===== src/rtl/bar_height_proc.sv =====
// Turns one 16-bin capture into 16 bar heights. Each bin is DC-removed, rectified,
// scaled, saturated and peak-held with linear decay; all heights are committed together.
module bar_height_proc #(
  parameter int unsigned NBINS      = 16,
  parameter int unsigned IN_W       = 18,
  parameter int unsigned H_W        = 9,
  parameter int unsigned OFFSET     = 2048,
  parameter int unsigned SHIFT      = 2,
  parameter int unsigned MAX_HEIGHT = 400,
  parameter int unsigned DECAY      = 8
) (
  input  logic                  clk_25,
  input  logic                  rst,
  input  logic                  start,
  input  logic [NBINS*IN_W-1:0] bins_in,
  output logic                  busy,
  output logic                  done,
  output logic [NBINS*H_W-1:0]  bars_out
);

  localparam int unsigned IDX_W = $clog2(NBINS);
  localparam logic signed [IN_W:0] OFF_S = (IN_W+1)'(OFFSET);
  localparam logic [IN_W:0]        MAX_W = (IN_W+1)'(MAX_HEIGHT);

  typedef enum logic [1:0] {IDLE, PROC, COMMIT} state_t;

  state_t           state, state_nxt;
  logic [IDX_W-1:0] idx;
  logic [IN_W-1:0]  snap [NBINS];
  logic [H_W-1:0]   held [NBINS];
  logic [H_W-1:0]   work [NBINS];
  logic             commit_pend;

  logic [IN_W-1:0]       sample;
  logic signed [IN_W:0]  diff;
  logic [IN_W:0]         mag;
  logic [IN_W:0]         scaled;
  logic [H_W-1:0]        clipped;
  logic [H_W-1:0]        held_cur;
  logic [H_W-1:0]        decayed;
  logic [H_W-1:0]        bin_height;

  always_comb begin
    state_nxt = state;
    unique case (state)
      IDLE:    if (start) state_nxt = PROC;
      PROC:    if (idx == IDX_W'(NBINS-1)) state_nxt = COMMIT;
      COMMIT:  state_nxt = IDLE;
      default: state_nxt = IDLE;
    endcase
  end

  // Height for the bin currently addressed by idx.
  always_comb begin
    sample     = snap[idx];
    diff       = $signed({1'b0, sample}) - OFF_S;
    mag        = diff[IN_W] ? $unsigned(-diff) : $unsigned(diff);
    scaled     = mag >> SHIFT;
    clipped    = (scaled > MAX_W) ? H_W'(MAX_HEIGHT) : scaled[H_W-1:0];
    held_cur   = held[idx];
    decayed    = (held_cur >= H_W'(DECAY)) ? (held_cur - H_W'(DECAY)) : '0;
    bin_height = '0;
    if (clipped >= held_cur)    bin_height = clipped;
    else if (clipped > decayed) bin_height = clipped;
    else                        bin_height = decayed;
  end

  // busy/done/bars_out are registered one stage behind the FSM, so done lands
  // 18 cycles after start and never overlaps busy; held leads bars_out by one cycle.
  always_ff @(posedge clk_25) begin
    if (rst) begin
      state       <= IDLE;
      idx         <= '0;
      busy        <= 1'b0;
      done        <= 1'b0;
      commit_pend <= 1'b0;
      bars_out    <= '0;
      for (int unsigned i = 0; i < NBINS; i++) begin
        snap[i] <= '0;
        held[i] <= '0;
        work[i] <= '0;
      end
    end else begin
      state       <= state_nxt;
      busy        <= (state != IDLE);
      commit_pend <= (state == COMMIT);
      done        <= commit_pend;

      if (state == IDLE && start) begin
        idx <= '0;
        for (int unsigned i = 0; i < NBINS; i++)
          snap[i] <= bins_in[i*IN_W +: IN_W];
      end

      if (state == PROC) begin
        work[idx] <= bin_height;
        idx       <= idx + IDX_W'(1);
      end

      if (state == COMMIT) begin
        for (int unsigned i = 0; i < NBINS; i++)
          held[i] <= work[i];
      end

      if (commit_pend) begin
        for (int unsigned i = 0; i < NBINS; i++)
          bars_out[i*H_W +: H_W] <= held[i];
      end
    end
  end

endmodule


===== config.mk =====
export PLATFORM = asap7
export DESIGN_NAME = bar_height_proc
export DESIGN_NICKNAME = d
export VERILOG_FILES = /design/src/rtl/bar_height_proc.sv
export SDC_FILE = /design/constraint.sdc
export NUM_CORES = 1
export LEC_CHECK = 0
export ABC_AREA = 1
export BUFFER_PORTS_ARGS = -buffer_cell BUFx2_ASAP7_75t_R
export CORE_UTILIZATION = 30
export CORNER = TC
export DETAILED_ROUTE_END_ITERATION = 7
export HOLD_SLACK_MARGIN = 5.0
export PLACE_DENSITY = 0.47
export SYNTH_ARGS = -nofsm -noshare
export SYNTH_HDL_FRONTEND = slang
export SYNTH_SLANG_ARGS = --single-unit

===== constraint.sdc =====
# times in ps, capacitances in fF
create_clock -name clk_25 -period 910 [get_ports clk_25]
set_input_delay 45.5 -clock clk_25 [delete_from_list [all_inputs] [get_ports clk_25]]
set_output_delay 45.5 -clock clk_25 [all_outputs]
set_load 1 [all_outputs]

==> results.py, run 1 <==
metrics = {
    "floorplanning": {
        "rows": 149,
        "die_w_um": 42.5,
        "initial_core_util": 0.303,
        "ios": 437,
        "fp.coreArea_um2": 1630,
        "die_area_um2": 1810,
        "die_h_um": 42.5,
    },
    "clock_tree": {
        "clk_pin_slew_ps": 17,
        "cts_buffers": 44,
        "clockRootBuffer": "BUFx8",
        "htree_levels": 2,
        "cts_tree": "done",
        "clock_sinks": 733,
        "clock_path_buffers": 3,
        "clock_latency_ps": 110,
    },
    "drt": {
        "ant_nets": 0,
        "drc": 0,
        "drtPass1Iterations": 5,
        "wirelength_um": 14900,
        "first_iter_violations": 653,
        "wire_per_inst_um": 2.66,
        "num_vias": 39152,
        "via_per_inst": 6.97,
    },
    "cells_and_area": {
        "final_common_cell": "BUFx2",
        "fin_area_um2": 619,
        "synthToLayoutAreaGrowth_pct": 25.7,
        "nFillCells": 8070,
        "stdcell_count": 5616,
        "final_core_util": 0.380,
        "fin_nets": 5502,
        "drive_gt1_frac": 0.388,
        "antenna_cells": 0,
        "mostFrequentLayoutCells": "1562 x BUFx2, 787 x INVx1, 728 x DFFHQNx1",
    },
    "sta": {
        "relSlewSlack": 0.107,
        "tns_ps": 0,
        "worst_hold_slack_ps": 12.1,
        "maxSlewViolCount": 0,
        "setup_viol": 0,
        "hold_viol": 0,
        "finClkSkew_ps": 13.6,
        "max_freq_mhz": 1170,
        "worst_pin_slew_ps": 286,
        "rsz0062_at_grt": "no",
        "fin_crit_sh": 0.938,
        "finalCriticalPeriod_ps": 854,
        "setup_ws_ps": 56.4,
    },
    "setup_path": {
        "crit_fanout": 80,
        "arrival_ps": 936,
        "slowest_stage": "DFFHQNx3",
        "cp_cell_sequence": "BUFx10 > AND2x2 > NAND3x1 > AOI21x1 > OAI21x1 > NOR2x1 > NAND2x1 > AOI21x1 > AOI21x1 > NOR2x1 > NAND3x1 > AOI21x1 > OAI21x1 > XOR2x2 > NAND2x1 > NOR2x1 > NAND3x2 > OAI21x1 > BUFx6f > NOR2x1 > NOR2x2 > OAI21x1",
        "start_kind": "flop",
        "slowest_delay_ps": 94,
        "path_class": "flop to flop",
        "cp_data_required_time_ps": 993,
        "reg2reg_slack_ps": 56,
        "endpoint_kind": "flop",
    },
    "place": {
        "hpwlAfterDp_um": 9910,
        "placed_area_um2": 516,
        "port_buffers": 436,
        "gp_congestion": 0.562,
        "placed_cells": 4406,
        "post-place-ws_ps": 62.2,
    },
    "status": {
        "status": "complete, no violations",
    },
    "synthesis": {
        "synth.distinct_cells": 35,
        "yosys_warnings": 1,
        "syn_nets": 4125,
        "synthCells": 3834,
        "synth_area_leaders": "DFFHQNx1 43%, AO22x1 12%, INVx1 7.0%, OAI21x1 6.5%, NAND2x1 5.6%",
        "ys_seq_elements": 733,
        "syn_area_um2": 492,
        "postSynthAreaPerCell_um2": 0.128,
        "yosysTopAreaCell": "DFFHQNx1",
        "yosysSeqAreaShare": 0.434,
        "synth_top_area_frac": 0.434,
    },
    "run": {
        "drv_cap": 0,
    },
    "global_route": {
        "grt_max_degree": 202,
        "grt-ovfl-total": 0,
        "grt_pass1_vias": 35146,
        "grt_pass1_wl_um": 21200,
        "grt_usage": 0.0947,
    },
    "pwr": {
        "vdd_ir_drop_max_v": 0.00149,
        "power_mw": 2.28,
        "leakage_nw": 570,
        "powerDensity_nw_per_um2": 3680,
    },
    "worst_hold_path": {
        "hp-class": "primary input to flop",
    },
}
-- synth_stat cells --
library cell / n
NAND2x2: 8
BUFx4f: 6
DFFHQNx1: 733
AOI211x1: 2
OAI22x1: 3
OR3x1: 152
OR4x1: 1
AO21x1: 171
OAI21x1: 274
BUFx2: 212
BUFx12f: 12
NOR3x1: 10
XOR2x2: 19
AO32x1: 8
BUFx6f: 9
INVx5: 1
NOR2x2: 17
AND3x1: 34
XNOR2x2: 1
OA211x2: 148
INVx1: 788
BUFx3: 33
AO22x1: 433
INVx4: 1
MAJx2: 1
BUFx4: 2
AND2x2: 42
NAND2x1: 317
OA21x2: 98
INVx2: 5
NAND3x1: 14
AOI21x1: 134
BUFx5: 1
NAND3x2: 1
NOR2x1: 143
-- repair_timing --
action                     in CTS  in global routing
hold buffers                  898                226
hold endpoints to repair      289                226
setup buffers                   0                  5
gates resized for setup         0                  0
setup endpoints to repair       0                 31
-- worst max-delay path: cells and delay by family (launching register included) --
family                 cells  cell delay, ps
AO/OA/AOI/OAI              8             256
XOR/XNOR                   1              39
buffers and inverters      2              69
flip-flops                 1              94
AND/OR/NAND/NOR           11             303
-- worst paths after layout --
check | from | to | cells after the start
setup reg to reg | flop | work[8][2]$_SDFFCE_PN0P_ | 22
setup / recovery | flop | work[8][2]$_SDFFCE_PN0P_ | 22
hold reg to reg | work[1][5]$_SDFFCE_PN0P_ | held[1][5]$_SDFFCE_PN0P_ | 2
hold / removal | bins_in[249] | snap[13][15]$_SDFFCE_PP0P_ | 5
-- cell type report --
| class | instances | area [um^2] | share of cell area |
|---|---|---|---|
| Sequential cell | 733 | 214 | 0.346 |
| Multi-Input combinational cell | 2031 | 220 | 0.355 |
| Clock inverter | 15 | 2.54 | 0.00410 |
| Timing Repair Buffer | 1606 | 120 | 0.194 |
| Clock buffer | 63 | 16.3 | 0.0264 |
| Tap cell | 373 | 10.9 | 0.0176 |
| Inverter | 795 | 35.0 | 0.0566 |
-- routing by layer --
metal | wire length, um | up-vias | part of all wire | global-route usage
M3 | 6960 | 1660 | 0.47 | 0.182
M4 | 858 | 387 | 0.057 | 0.0194
M5 | 442 | 0 | 0.030 | 0.0198
M2 | 6680 | 21803 | 0.45 | 0.241
M1 | - | 15302 | - | -
M7 | 0 | - | 0 | 0
M6 | 0 | 0 | 0 | 0
-- where the power goes --
part	switching [mW]	internal [mW]
clock	0.372	0.385
combinational	0.288	0.216
sequential	0.0209	0.996
-- flip-flops by register name, indices dropped and copies added, names as in the netlist, named ones only --
| register | cells |
|---|---|
| work | 144 |
| done | 1 |
| busy | 1 |
| held | 144 |
| state | 2 |
| idx | 4 |
| commit_pend | 1 |
| snap | 288 |
| bars_out | 144 |
-- logic make-up after synthesis --
| kind of cell | Yosys count | synth area share |
|---|---|---|
| AOI/OAI and AO/OA | 1271 | 0.301 |
| xor gates and xnor gates | 20 | 0.00652 |
| adders and majority gates | 1 | 0.000267 |
| buffers and inverters | 1070 | 0.119 |
| DFF | 733 | 0.434 |
| and+or+nand+nor | 739 | 0.138 |
Note: power is estimated with default switching activity, not from simulation.
==> run 2: changes to the inputs <==
- CTS_CLUSTER_SIZE: not set -> 20
- PLACE_DENSITY: 0.47 -> not set
==> run 2 against run 1 <==
  * The run now ends with slew limit unresolved
  * Core utilization down 1.0 points
  * Die area unchanged
  * Power down 2.7%
  * Sequential cell count unchanged
  * Hold slack worse by 3.5 ps
  * Register-to-register slack worse by 34 ps
  * Fmax down 3.9%
  * Largest cell class unchanged
==> results.py, run 2 (synthesized netlist as in run 1, its figures left out) <==
metrics = {
    "clock_tree": {
        "clock_path_buffers": 3,
        "clock_latency_ps": 107,
        "clockRootBuffer": "BUFx8",
        "cts_buffers": 44,
        "htree_levels": 2,
        "clock_sinks": 733,
        "cts_tree": "done",
        "clk_pin_slew_ps": 23,
    },
    "cells_and_area": {
        "final_common_cell": "BUFx2",
        "stdcell_count": 5414,
        "final_core_util": 0.370,
        "drive_gt1_frac": 0.363,
        "antenna_cells": 0,
        "synthToLayoutAreaGrowth_pct": 22.3,
        "mostFrequentLayoutCells": "1382 x BUFx2, 787 x INVx1, 728 x DFFHQNx1",
        "fin_area_um2": 602,
        "largest_reg_flops": 288,
        "fin_nets": 5300,
        "top_register": "snap",
    },
    "status": {
        "violations": "slew limit",
        "status": "finished with violations",
    },
    "worst_hold_path": {
        "hp-class": "primary input to flop",
        "hp-start": "bins_in[183]",
        "min_path_cells": 5,
        "whs_endpoint": "snap[10][3]$_SDFFCE_PP0P_",
    },
    "sta": {
        "finalCriticalPeriod_ps": 888,
        "relSlewSlack": -0.649,
        "maxSlewViolCount": 138,
        "worst_hold_slack_ps": 8.59,
        "hold_viol": 0,
        "max_freq_mhz": 1130,
        "setup_ws_ps": 22.0,
        "tns_ps": 0,
        "finClkSkew_ps": 14.4,
        "worst_pin_slew_ps": 528,
        "rsz0062_at_grt": "no",
        "setup_viol": 0,
        "fin_crit_sh": 0.976,
    },
    "place": {
        "placed_cells": 4403,
        "port_buffers": 436,
        "hpwlAfterDp_um": 9540,
        "gp_congestion": 0.572,
        "placed_area_um2": 515,
        "post-place-ws_ps": 59.4,
    },
    "setup_path": {
        "r2r-end": "work[2][6]$_SDFFCE_PN0P_",
        "path_class": "flop to flop",
        "arrival_ps": 968,
        "reg2reg_slack_ps": 22,
        "start_kind": "flop",
        "worstRegToRegCells": 24,
        "crit_fanout": 139,
        "endpoint_kind": "flop",
        "cp_data_required_time_ps": 990,
    },
    "global_route": {
        "grt-ovfl-total": 0,
        "grt_usage": 0.0902,
        "grt_pass1_vias": 35472,
        "grt_pass1_wl_um": 20500,
        "grt_max_degree": 173,
    },
    "drt": {
        "num_vias": 38300,
        "via_per_inst": 7.07,
        "wire_per_inst_um": 2.59,
        "ant_nets": 0,
        "drc": 0,
        "wirelength_um": 14000,
        "first_iter_violations": 796,
        "drtPass1Iterations": 5,
    },
    "floorplanning": {
        "fp.coreArea_um2": 1630,
        "die_area_um2": 1810,
        "initial_core_util": 0.303,
        "die_h_um": 42.5,
        "rows": 149,
        "ios": 437,
        "die_w_um": 42.5,
    },
    "pwr": {
        "powerDensity_nw_per_um2": 3680,
        "power_mw": 2.22,
        "vdd_ir_drop_max_v": 0.00206,
        "leakage_nw": 553,
    },
    "run": {
        "drv_cap": 0,
    },
}
[run 2: layer usage]
| metal | track usage | wire length, um |
|---|---|---|
| M2 | 0.211 | 5550 |
| M3 | 0.187 | 6910 |
| M4 | 0.0149 | 948 |
| M5 | 0.0254 | 618 |
| M6 | 0 | 0 |
| M7 | 0 | 0 |
[run 2: layout make-up]
class / count / area [um^2]
clock inverters: 7 / 1.56
inverters: 795 / 35.0
flip-flops and latches: 733 / 214
fillers: 7530 / 1030
well taps: 373 / 10.9
repair buffers: 1404 / 105
clock buffers: 71 / 15.8
multi-input cells: 2031 / 220
[run 2: worst max path at each step]
stage	start	endpoint	slack, ps	cells after the start
finish	flop	work[2][6]$_SDFFCE_PN0P_	22	24
global route	flop	work[15][6]$_SDFFCE_PN0P_	12	25
CTS	flop	work[11][5]$_SDFFCE_PN0P_	53	21
detailed placement	flop	work[11][5]$_SDFFCE_PN0P_	59	21
global placement	flop	work[15][6]$_SDFFCE_PN0P_	78	21
floorplan	flop	work[15][0]$_SDFFCE_PN0P_	224	24
[run 2: power by group]
group,switching [mW],internal (mW)
clock network,0.354,0.360
logic,0.281,0.206
registers,0.0197,0.997
total,0.654,1.56
[run 2: timing repair]
| action | in CTS | in global routing |
|---|---|---|
| setup endpoints to repair | 0 | 42 |
| hold buffers | 897 | 29 |
| gates resized for setup | 0 | 1 |
| setup buffers | 0 | 5 |
| endpoints found under the hold margin | 288 | 29 |
[run 2: critical path: stages, from the launching register on]
cell and delay [ps]:
DFFHQNx3 83, BUFx10 50, NAND2x1 60, AO21x1 30
AOI21x1 12, NAND2x1 26, NAND2x1 28, NOR2x2 29
NAND2x2 19, NOR2x2 19, INVx2 13, AOI21x1 18
NOR2x2 22, NAND3x1 22, AOI21x1 37, OAI21x1 46
XOR2x2 40, NAND2x1 14, NOR2x1 20, NAND3x2 37
OAI21x1 23, BUFx6f 27, NOR2x1 18, NOR2x2 44
OAI21x1 23
==> run 3: changes to the inputs <==
- CORE_ASPECT_RATIO: not set -> 0.8
- GPL_TIMING_DRIVEN: not set -> 0
==> run 3 against run 2 <==
  * The flow now finishes without violations
  * Combinational power rose by 13%
  * Critical path depth fell by 1
  * Core utilization rose by 0.98 points
  * Cell count rose by 1.7%
  * Hold slack improved by 5.1 ps
  * Sequential share of layout area fell by 0.89 points
  * Sequential power barely moved
  * First-iteration DRC count rose by 4.6%
  * Power rose by 9.7%
  * Critical path type unchanged
  * Critical endpoint is now work[6][2]$_SDFFCE_PN0P_
  * Largest cell class unchanged
  * Largest power group unchanged
==> results.py, run 3 (synthesized netlist as in run 1, its figures left out) <==
metrics = {
    "setup_path": {
        "path_class": "flop to flop",
        "crit_fanout": 10,
        "worstRegToRegCells": 23,
        "endpoint_kind": "flop",
        "r2r-end": "work[6][2]$_SDFFCE_PN0P_",
        "start_kind": "flop",
        "cp_data_required_time_ps": 981,
        "arrival_ps": 936,
        "reg2reg_slack_ps": 45,
    },
    "cells_and_area": {
        "fin_nets": 5450,
        "largest_reg_flops": 288,
        "final_common_cell": "BUFx2",
        "synthToLayoutAreaGrowth_pct": 25.3,
        "top_register": "snap",
        "drive_gt1_frac": 0.378,
        "mostFrequentLayoutCells": "1494 x BUFx2, 788 x INVx1, 733 x DFFHQNx1",
        "antenna_cells": 0,
    },
    "sta": {
        "finClkSkew_ps": 12.0,
        "hold_viol": 0,
        "worst_hold_slack_ps": 13.6,
        "rsz0062_at_grt": "no",
        "relSlewSlack": 0.583,
        "setup_viol": 0,
        "tns_ps": 0,
        "fin_crit_sh": 0.950,
        "finalCriticalPeriod_ps": 865,
        "worst_pin_slew_ps": 133,
        "max_freq_mhz": 1160,
        "maxSlewViolCount": 0,
    },
    "floorplanning": {
        "die_h_um": 38.2,
        "initial_core_util": 0.303,
        "rows": 133,
        "die_area_um2": 1810,
        "ios": 437,
        "die_w_um": 47.3,
        "fp.coreArea_um2": 1630,
    },
    "pwr": {
        "internal_power_mw": 1.73,
        "clkPwrFrac": 0.356,
        "p_seq_frac": 0.418,
        "powerDensity_nw_per_um2": 3940,
        "power_frac_comb": 0.225,
        "leakage_nw": 582,
        "power_mw": 2.43,
        "vdd_ir_drop_max_v": 0.00219,
        "p_sw_mw": 0.703,
        "swShare": 0.289,
    },
    "clock_tree": {
        "clock_sinks": 733,
        "cts_buffers": 44,
        "clk_pin_slew_ps": 16,
        "clockRootBuffer": "BUFx16f",
        "clock_path_buffers": 3,
        "cts_setup_buffers": 0,
        "htree_levels": 2,
        "clock_latency_ps": 94,
        "cts_tree": "done",
    },
    "drt": {
        "ant_nets": 0,
        "drc": 0,
        "wire_per_inst_um": 3.20,
        "wirelength_um": 17600,
        "first_iter_violations": 833,
        "drtPass1Iterations": 4,
        "num_vias": 42195,
        "via_per_inst": 7.66,
    },
    "global_route": {
        "grt-ovfl-total": 0,
        "grt_pass1_vias": 37174,
        "grt_max_degree": 21,
        "grt_pass1_wl_um": 24000,
        "grt_usage": 0.113,
    },
    "status": {
        "status": "complete, no violations",
    },
    "place": {
        "hpwlAfterDp_um": 13100,
        "gp_congestion": 0.629,
        "port_buffers": 436,
    },
    "worst_hold_path": {
        "whs_endpoint": "snap[12][7]$_SDFFCE_PP0P_",
        "hp-class": "primary input to flop",
        "hp-start": "bins_in[223]",
        "min_path_cells": 4,
    },
    "run": {
        "drv_cap": 0,
    },
}
run 3: final cells by class:
cell class	count	area, um^2
tap	333	9.71
buffer	275	23.8
sequential	733	214
clock inverter	6	1.53
multi-input combinational	2031	220
fill	7675	1010
timing repair buffer	1279	93.2
clock buffer	55	20.3
inverter	795	34.9
run 3: power by group through the flow:
stage          Sequential (mW)  Combinational (mW)  Clock (mW)
3_3_place_gp              1.05               0.471           0
4_1_cts                   1.02               0.539       0.861
5_1_grt                   1.02               0.565       0.889
2_1_floorplan             1.05               0.360           0
3_5_place_dp              1.05               0.473           0
6_report                  1.02               0.549       0.867
run 3: what timing repair did:
item | 4_1_cts | 5_1_grt
hold buffers | 843 | 0
gates resized for setup | 0 | 0
endpoints found under the hold margin | 288 | 0
run 3: worst max-delay path by stage:
stage / start / end / slack [ps] / cells after the start
final: flop / work[6][2]$_SDFFCE_PN0P_ / 45 / 23
after global routing: flop / work[6][0]$_SDFFCE_PN0P_ / 22 / 23
after CTS: flop / work[7][6]$_SDFFCE_PN0P_ / 62 / 23
after detailed placement: flop / work[7][6]$_SDFFCE_PN0P_ / 69 / 23
after global placement: flop / work[6][0]$_SDFFCE_PN0P_ / 76 / 23
after floorplan: flop / work[15][0]$_SDFFCE_PN0P_ / 224 / 24
run 3: worst max-delay path, cell delays in order (launching register included):
cell and delay (ps):
DFFHQNx1 53, BUFx6f 25, INVx4 17, BUFx4f 35, BUFx2 50, BUFx2 60, BUFx3 47, AO21x1 23
AO21x1 16, AND3x1 33, NOR2x1 13, AO21x1 35, INVx1 32, AND3x1 43, NOR2x1 33, XOR2x2 38
NAND2x1 13, NOR2x1 20, NAND3x2 38, OAI21x1 53, NOR2x1 30, NOR2x2 38, BUFx12f 35, OAI21x1 17
run 3: metal layers:
layer  share of wire  wire [um]  track usage  vias up
M3              0.46       8030        0.219     3279
M5             0.046        804       0.0322       14
M6           0.00011          2    0.0000342        8
M1                 -          -            -    15181
M7           0.00068         12     0.000274        -
M4              0.12       2100       0.0369      635
M2              0.38       6650        0.264    23078
run 3: stage by stage:
step	cells	util	instance area (um^2)	setup WS, ps
after floorplan	3834	-	492	224
final	5507	0.380	617	45.5
after detailed placement	4603	0.328	534	69.4
after global routing	5507	0.380	617	21.6
after CTS	5507	0.380	617	61.6
after global placement	4603	0.328	534	76.0
